==> config.mk <==
export PLATFORM = ihp-sg13g2
export DESIGN_NAME = commit_trace_buffer
export DESIGN_NICKNAME = d
export VERILOG_FILES = /design/src/rtl/commit_trace_buffer.sv
export SDC_FILE = /design/constraint.sdc
export NUM_CORES = 2
export LEC_CHECK = 0
export ABC_AREA = 0
export BUFFER_PORTS_ARGS = -buffer_cell sg13g2_buf_2
export CAP_MARGIN = 15
export CORE_ASPECT_RATIO = 1.75
export CORE_UTILIZATION = 35
export CTS_BUF_LIST = sg13g2_buf_4 sg13g2_buf_8
export CTS_CLUSTER_DIAMETER = 50
export CTS_CLUSTER_SIZE = 6
export DETAILED_ROUTE_END_ITERATION = 10
export GPL_TIMING_DRIVEN = 0
export SLEW_MARGIN = 20
export SYNTH_ARGS = -nofsm -noshare
export SYNTH_HDL_FRONTEND = slang
export SYNTH_SLANG_ARGS = --single-unit
==> constraint.sdc <==
create_clock -name clk -period 2.11 [get_ports clk]
set_input_delay 0.3165 -clock clk [delete_from_list [all_inputs] [get_ports clk]]
set_output_delay 0.3165 -clock clk [all_outputs]
set_load 0.05 [all_outputs]
==> src/rtl/commit_trace_buffer.sv <==
// Commit trace buffer: captures WB-stage register retirements (incl. loads) and MA-stage
// stores into a first-word-fall-through FIFO of trace records. The FIFO drains to the trace
// sink over a valid/ready stream. Records that do not fit are dropped and counted.
//
// Optional feature: define COMMIT_TRACE_HC_EN to store hcIn with every record and present it
// on trHc. Without it no timestamp storage is built and trHc reads 0.
module commit_trace_buffer #(
    parameter int unsigned DEPTH  = 8,
    parameter int unsigned PC_W   = 32,
    parameter int unsigned DROP_W = 16
) (
    input  logic              clk,
    input  logic              rst,
    // WB-stage retirement
    input  logic              wbValid,
    input  logic [PC_W-1:0]   wbPc,
    input  logic [4:0]        wbRd,
    input  logic [31:0]       wbData,
    input  logic              wbIsLoad,
    input  logic [31:0]       wbMemAddr,
    // MA-stage store
    input  logic              stValid,
    input  logic [PC_W-1:0]   stPc,
    input  logic [31:0]       stAddr,
    input  logic [31:0]       stData,
    // Timestamp source
    input  logic [31:0]       hcIn,
    // Trace stream
    output logic              trValid,
    input  logic              trReady,
    output logic [1:0]        trKind,
    output logic [PC_W-1:0]   trPc,
    output logic [4:0]        trRd,
    output logic [31:0]       trData,
    output logic [31:0]       trAddr,
    output logic [31:0]       trHc,
    // Drop reporting
    output logic              overflow,
    output logic [DROP_W-1:0] dropCount
);

    localparam int unsigned PTR_W = $clog2(DEPTH);
    localparam int unsigned CNT_W = PTR_W + 1;
    localparam int unsigned SUM_W = DROP_W + 1;

    localparam logic [1:0] KIND_REG   = 2'd0;
    localparam logic [1:0] KIND_LOAD  = 2'd1;
    localparam logic [1:0] KIND_STORE = 2'd2;

    typedef struct packed {
        logic [1:0]      kind;
        logic [PC_W-1:0] pc;
        logic [4:0]      rd;
        logic [31:0]     data;
        logic [31:0]     addr;
    } rec_t;

    // Storage and state
    rec_t              rec_mem [DEPTH];
    logic [PTR_W-1:0]  rd_ptr_q, rd_ptr_d;
    logic [PTR_W-1:0]  wr_ptr_q, wr_ptr_d;
    logic [CNT_W-1:0]  count_q, count_d;
    logic              overflow_q, overflow_d;
    logic [DROP_W-1:0] drop_q, drop_d;

    // Per-cycle control
    logic              wb_evt, st_evt;
    logic              pop;
    logic [CNT_W-1:0]  free;
    logic              push_wb, push_st;
    logic [1:0]        n_push, n_drop;
    logic [SUM_W-1:0]  drop_sum;
    logic              we0, we1;
    logic [PTR_W-1:0]  slot1;
    rec_t              wb_rec, st_rec, rec0;
    rec_t              head;

    // Inputs are ignored entirely while reset is asserted
    assign wb_evt = wbValid & ~rst;
    assign st_evt = stValid & ~rst;

    // Build the candidate records for this cycle
    always_comb begin
        wb_rec      = '0;
        wb_rec.kind = wbIsLoad ? KIND_LOAD : KIND_REG;
        wb_rec.pc   = wbPc;
        wb_rec.rd   = wbRd;
        wb_rec.data = wbData;
        wb_rec.addr = wbIsLoad ? wbMemAddr : 32'd0;

        st_rec      = '0;
        st_rec.kind = KIND_STORE;
        st_rec.pc   = stPc;
        st_rec.rd   = 5'd0;
        st_rec.data = stData;
        st_rec.addr = stAddr;
    end

    // Push/drop arbitration: a same-cycle pop frees a slot; WB (older) wins the last slot
    always_comb begin
        pop      = trValid & trReady & ~rst;
        free     = CNT_W'(DEPTH) - count_q + CNT_W'(pop);
        push_wb  = wb_evt && (free != '0);
        push_st  = st_evt && (free > CNT_W'(push_wb));
        n_push   = {1'b0, push_wb} + {1'b0, push_st};
        n_drop   = {1'b0, wb_evt & ~push_wb} + {1'b0, st_evt & ~push_st};

        // The first write slot takes WB if it is pushed, otherwise the store
        we0      = push_wb | push_st;
        we1      = push_wb & push_st;
        rec0     = push_wb ? wb_rec : st_rec;
        slot1    = wr_ptr_q + PTR_W'(1);
    end

    // Next-state for pointers, occupancy and drop bookkeeping
    always_comb begin
        rd_ptr_d   = rd_ptr_q + PTR_W'(pop);
        wr_ptr_d   = wr_ptr_q + PTR_W'(n_push);
        count_d    = count_q + CNT_W'(n_push) - CNT_W'(pop);
        drop_sum   = {1'b0, drop_q} + SUM_W'(n_drop);
        // Saturate at all-ones when the add carries out
        drop_d     = drop_sum[DROP_W] ? {DROP_W{1'b1}} : drop_sum[DROP_W-1:0];
        overflow_d = overflow_q | (n_drop != 2'd0);
    end

    // Control state with synchronous reset
    always_ff @(posedge clk) begin
        if (rst) begin
            rd_ptr_q   <= '0;
            wr_ptr_q   <= '0;
            count_q    <= '0;
            overflow_q <= 1'b0;
            drop_q     <= '0;
        end else begin
            rd_ptr_q   <= rd_ptr_d;
            wr_ptr_q   <= wr_ptr_d;
            count_q    <= count_d;
            overflow_q <= overflow_d;
            drop_q     <= drop_d;
        end
    end

    // Record storage; contents are don't-care while the slot is not occupied
    always_ff @(posedge clk) begin
        if (we0) begin
            rec_mem[wr_ptr_q] <= rec0;
        end
        if (we1) begin
            rec_mem[slot1] <= st_rec;
        end
    end

`ifdef COMMIT_TRACE_HC_EN
    logic [31:0] hc_mem [DEPTH];

    // Timestamp storage written alongside the records with the capture-cycle hcIn
    always_ff @(posedge clk) begin
        if (we0) begin
            hc_mem[wr_ptr_q] <= hcIn;
        end
        if (we1) begin
            hc_mem[slot1] <= hcIn;
        end
    end

    assign trHc = trValid ? hc_mem[rd_ptr_q] : 32'd0;
`else
    logic unused_hc;

    assign unused_hc = ^hcIn;
    assign trHc      = 32'd0;
`endif

    // Head presentation: fields forced to zero when empty
    always_comb begin
        head    = rec_mem[rd_ptr_q];
        trValid = (count_q != '0);
        trKind  = trValid ? head.kind : 2'd0;
        trPc    = trValid ? head.pc   : '0;
        trRd    = trValid ? head.rd   : 5'd0;
        trData  = trValid ? head.data : 32'd0;
        trAddr  = trValid ? head.addr : 32'd0;
    end

    assign overflow  = overflow_q;
    assign dropCount = drop_q;

endmodule

Yosys cells after proc, flatten, opt, wreduce, memory -nomap -nowiden

Memories as Yosys holds them, arrays and structs flattened. A register that Yosys moved wholly into a read port is not among the register bits.
Index checks and enable logic that the tools add are counted.

Bits in registers: 27
Bits in latches: 0
Memory bits (writable): 824
ROM bits: 0
Input port bits: 235
Output and inout port bits: 153
Logic and storage cells: 48
Memories kept: 1

Memory list:

| memory  | words | width | rd ports | clocked after memory_dff | wr ports | line | RTL |
|---|---|---|---|---|---|---|---|
| rec_mem | 8     | 103   | 1        | 1                        | 2        | 59   | `rec_t rec_mem [DEPTH];` |

Add/subtract/negate cells: 10
Multipliers: 0
Divide/modulo/power cells: 0
Magnitude comparators: 1
Eq/ne operators: 0
Shifts and indexed selects: 0
Multiplexer cells: 14
Bitwise logic cells: 12
Reduce and logical (&&, ||, !) cells: 5

Operators by type and width:

| kind                                                           | count |
|---|---|
| 32-bit 2-to-1 mux                                              | 4 |
| 103-bit 2-to-1 mux                                             | 1 |
| 16-bit by 2-bit adder with 17-bit output                       | 1 |
| 16-bit 2-to-1 mux                                              | 1 |
| 4-bit nonzero test                                             | 2 |
| 1-bit AND                                                      | 7 |
| 1-bit 2-to-1 mux                                               | 5 |
| 5-bit 2-to-1 mux                                               | 1 |
| 1-bit by 1-bit adder with 2-bit output                         | 2 |
| 4-bit by 1-bit adder with 4-bit output                         | 1 |
| 4-bit by 2-bit adder with 4-bit output                         | 1 |
| 4-bit by 1-bit > comparator with 1-bit output                  | 1 |
| 4-bit by 1-bit subtractor with 4-bit output                    | 1 |
| 4-bit subtractor (first input constant)                        | 1 |
| 3-bit by 1-bit adder with 3-bit output                         | 1 |
| 3-bit by 1-bit adder with 3-bit output (second input constant) | 1 |
| 3-bit by 2-bit adder with 3-bit output                         | 1 |
| 3-bit 2-to-1 mux                                               | 1 |
| 1-bit inverter                                                 | 3 |
| 1-bit logical AND                                              | 2 |
| 2-bit 2-to-1 mux                                               | 1 |
| 1-bit bitwise OR                                               | 2 |
| 2-bit nonzero test                                             | 1 |

Logic depth before layout (Yosys ltp)

Depth after elaboration: 13
Depth in mapped cells: 15
Mapped depth without buffers: 7

Least setup slack after synthesis

Ideal clock, no wire load.

Path type: register to output
Start point: reg, netlist name rd_ptr_q[2]
End point: out trData[26]
Data arrival time: 1373 ps
Data required time: 1794 ps
Path slack: 421 ps
Stages on the path, launching flop included: 7
Buffers on the path: 3
Path through: dfrbpq_1 -> buf_1 -> buf_2 -> buf_1 -> mux4_1 -> nand2_1 -> a21oi_1

RTL lines:

| what          | line | RTL |
|---|---|---|
| end, declared | 34   | `output logic [31:0] trData,` |

==> run_results.csv <==
group,metric,value,unit
run_status,outcome,"finished with violations",
run_status,violations,"fanout limit",
critical_path,worst_ep_arrival_time,2.40,ns
floorplan,ios,388,
timing,rsz0062_at_grt,"true",
finish,synthToLayoutAreaGrowth,30.24,%
floorplan,core_region_area,237500,sq um
detailed_routing,num_vias,44720,
detailed_routing,dr.pass1.iters,5,
synth,ys_seq_area_frac,0.4976,
critical_path,crit_chain,"buf_2 > buf_8 > buf_1 > nor2b_2 > xnor2_1 > o21ai_1 > buf_4 > buf_16 > buf_16 > buf_8 > buf_1 > nor2_1 > buf_4 > buf_2 > buf_1 > a22oi_1 > o21ai_1",
global_route,gr-usage-all-layers,0.1225,
global_route,antenna_found_initial,4,
placed_design,post-dp-hpwl,214.3,mm
critical_path,r2r-end,"rec_mem[4][96]",
power_and_ir_drop,p_leak,8878,nW
power_and_ir_drop,peakVddDrop,9785,uV
global_route,grt_max_degree,17,
detailed_routing,via_per_inst,6.751,
floorplan,initial_core_util,0.3529,
clock_tree,cts_sinks,851,
clock_tree,insertion_delay,0.49,ns
critical_path,cp_slowest_cell,"buf_1",
timing,tightest_slew,0.3647,ns
floorplan,die_area,276300,sq um
critical_path,r2r_slack,0.04,ns
power_and_ir_drop,powerDensity,532.1,nW/um^2
detailed_routing,wl_per_cell,40.99,microns
critical_path,startpoint_type,"input port",
finish,nNetsFinal,6826,
timing,min_period,2.071,ns
synth,postSynthAreaPerCell,17.48,sq um
placed_design,place_congestion,0.5187,
hold_path,hold_depth,3,
global_route,grt_pass1_wl,370.4,mm
critical_path,critical_path.endpoint_type,"flip-flop",
flow_run,cap_violations,0,
placed_design,place_ws,-1.364,ns
clock_tree,cts_root_buffer,"buf_8",
hold_path,hold_path.class,"input port to flip-flop",
placed_design,post_dp_cell_area,94340,sq um
critical_path,worstReg2RegStart,"count_q[1]",
clock_tree,cts_made_buffers,200,
critical_path,worstSetupPathType,"input port to flip-flop",
timing,layout_setup_ws,0.03927,ns
detailed_routing,route.detailed.drc,0,
timing,drv_fanout,1,
detailed_routing,ant_nets,0,
critical_path,slowest_delay,0.25,ns
clock_tree,cts_tree,"done",
detailed_routing,wl_metal3,100.6,mm
timing,setup_viol,0,
synth,netlist_area,83810,sq um
timing,hold_viol_final,0,
timing,maxSlewViolCount,0,
clock_tree,clockBufferDepth,4,
critical_path,cp_max_fo,8,
placed_design,portBuffers,159,
critical_path,crit_top_cell,"buf_1",
timing,relSlewSlack,0.8546,
synth,synth_cell_types,39,
floorplan,die_x,404.9,microns
critical_path,crit_start,"rst",
detailed_routing,finalWirelength,271.5,mm
clock_tree,path_clk_slew,0.03,ns
global_route,overflow,0,
timing,fmax,482.9,MHz
floorplan,die-height,682.4,microns
floorplan,nWellTaps,0,
detailed_routing,dr_wl_metal4,35.48,mm
synth,synthCells,4794,
clock_tree,htree_levels,5,
floorplan,rows,170,
critical_path,crit_required,2.44,ns
global_route,grt_pass1_vias,41490,
synth,synth_warnings,1,
hold_path,holdPathEnd,"rec_mem[0][57]",
timing,fin_skew,0.01649,ns
critical_path,reg2reg_depth,14,
detailed_routing,dr.first_iter.drc_count,4435,
timing,min_period_over_period,0.9814,
synth,ys_seq_elements,851,
detailed_routing,wl_metal2,134.9,mm
finish,finalInstanceArea,109200,sq um
hold_path,min_from,"stData[25]",
finish,drive_gt1_frac,0.2011,
==> per-stage QoR <==
step / power (W) / instances / util / TNS [ns] / hold WS [ns]
floorplan: 0.04037 / 5675 / - / 0 / 0.2602
global placement: 0.04309 / 5834 / 0.3859 / -29.27 / 0.2690
detailed placement: 0.04384 / 6205 / 0.3972 / -758.99 / 0.2745
CTS: 0.05700 / 6494 / 0.4391 / -0.2208 / 0.0009494
global route: 0.06007 / 6624 / 0.4596 / -3.932 / 0.00005468
finish: 0.05808 / 6624 / 0.4596 / 0 / 0.07046
==> power by group <==
group          internal, W  switching, W  total, W
Clock              0.00743       0.00505    0.0125
Sequential          0.0312       0.00238    0.0336
Combinational      0.00583       0.00615    0.0120
==> final cells by class <==
type | instances | area, sq um
Timing Repair Buffer | 726 | 11420
Fill cell | 13770 | 128300
Antenna cell | 2 | 10.89
Multi-Input combinational cell | 2589 | 31020
Clock buffer | 212 | 5000
Tie cell | 883 | 6408
Sequential cell | 851 | 41700
Clock inverter | 21 | 150.6
Buffer | 651 | 9687
Inverter | 689 | 3763
==> worst max-delay path: cells and delay by family <==
kind / cells / cell delay [ns]
buffers and inverters: 11 / 1.40
AOI/OAI and AO/OA: 3 / 0.29
xor gates and xnor gates: 1 / 0.16
and+or+nand+nor: 2 / 0.23
==> how the worst max path moves through the flow <==
stage               slack [ns]             end
detailed placement       -1.36  rec_mem[0][66]
global route             -0.11       trData[4]
CTS                      -0.05        trPc[28]
floorplan                 0.42      trData[26]
global placement         -0.59        trPc[28]
finish                    0.04  rec_mem[3][95]
==> cells in the final DEF (no fill, tap or decap), types with 90 or more instances in the layout <==
master	netlist	routed
mux4_1	206	206
buf_16	21	103
inv_1	685	697
nand2_1	398	358
a21oi_2	6	90
buf_4	104	184
buf_8	73	489
buf_2	217	385
buf_1	248	358
dfrbpq_1	851	847
nand2b_1	106	106
o21ai_1	764	764
a22oi_1	776	776
tiehi	1	851
==> synthesized netlist by cell type, drive strengths merged <==
cell type	number	area share
xor2	3	0.00052
xnor2	10	0.0017
a21oi	143	0.016
a221oi	8	0.0014
mux2	3	0.00067
nor4	3	0.00039
inv	689	0.045
and2	15	0.0016
nor3	20	0.0023
and4	3	0.00052
buf	663	0.095
and3	3	0.00045
mux4	206	0.094
o21ai	764	0.083
a21o	10	0.0015
dfrbpq	851	0.50
nor2	48	0.0044
tiehi	1	0.000087
or2	2	0.00022
tielo	1	0.000087
nand2b	108	0.012
nand4	5	0.00065
a22oi	776	0.10
or3	3	0.00045
nand3	45	0.0049
nor2b	5	0.00067
nand2	406	0.036
==> logic make-up (layout without fill, tap and decap cells) <==
logic type	after synthesis	count (layout)	share of synthesized area
compound gates	1701	1701	0.2020
buf+inv	1352	2299	0.1398
flops	851	851	0.4976
simple gates	666	666	0.06391
mux	209	209	0.09435
xor+xnor	13	13	0.002252
other cells	2	885	0.0001732
==> per-layer routing <==
layer / track usage / share of wire / vias to the layer above
Metal1: - / - / 20240
Metal2: 0.3197 / 0.50 / 21350
Metal3: 0.1606 / 0.37 / 3062
Metal5: 0.0009202 / 0.0022 / -
Metal4: 0.02741 / 0.13 / 61
==> state kept, by name, summed over array words and instances (netlist names) <==
signal	count
dropCount	16
wr_ptr_q	3
overflow	1
rec_mem	824
rd_ptr_q	3
count_q	4
==> what timing repair did <==
item | in CTS | in global routing
setup buffers | 24 | 102
endpoints found under the setup margin | 894 | 744
pin swaps | 22 | 80
gates resized for setup | 755 | 438
hold buffers | 39 | 31
endpoints found under the hold margin | 51 | 51
Power figures use the tool's default switching activity.
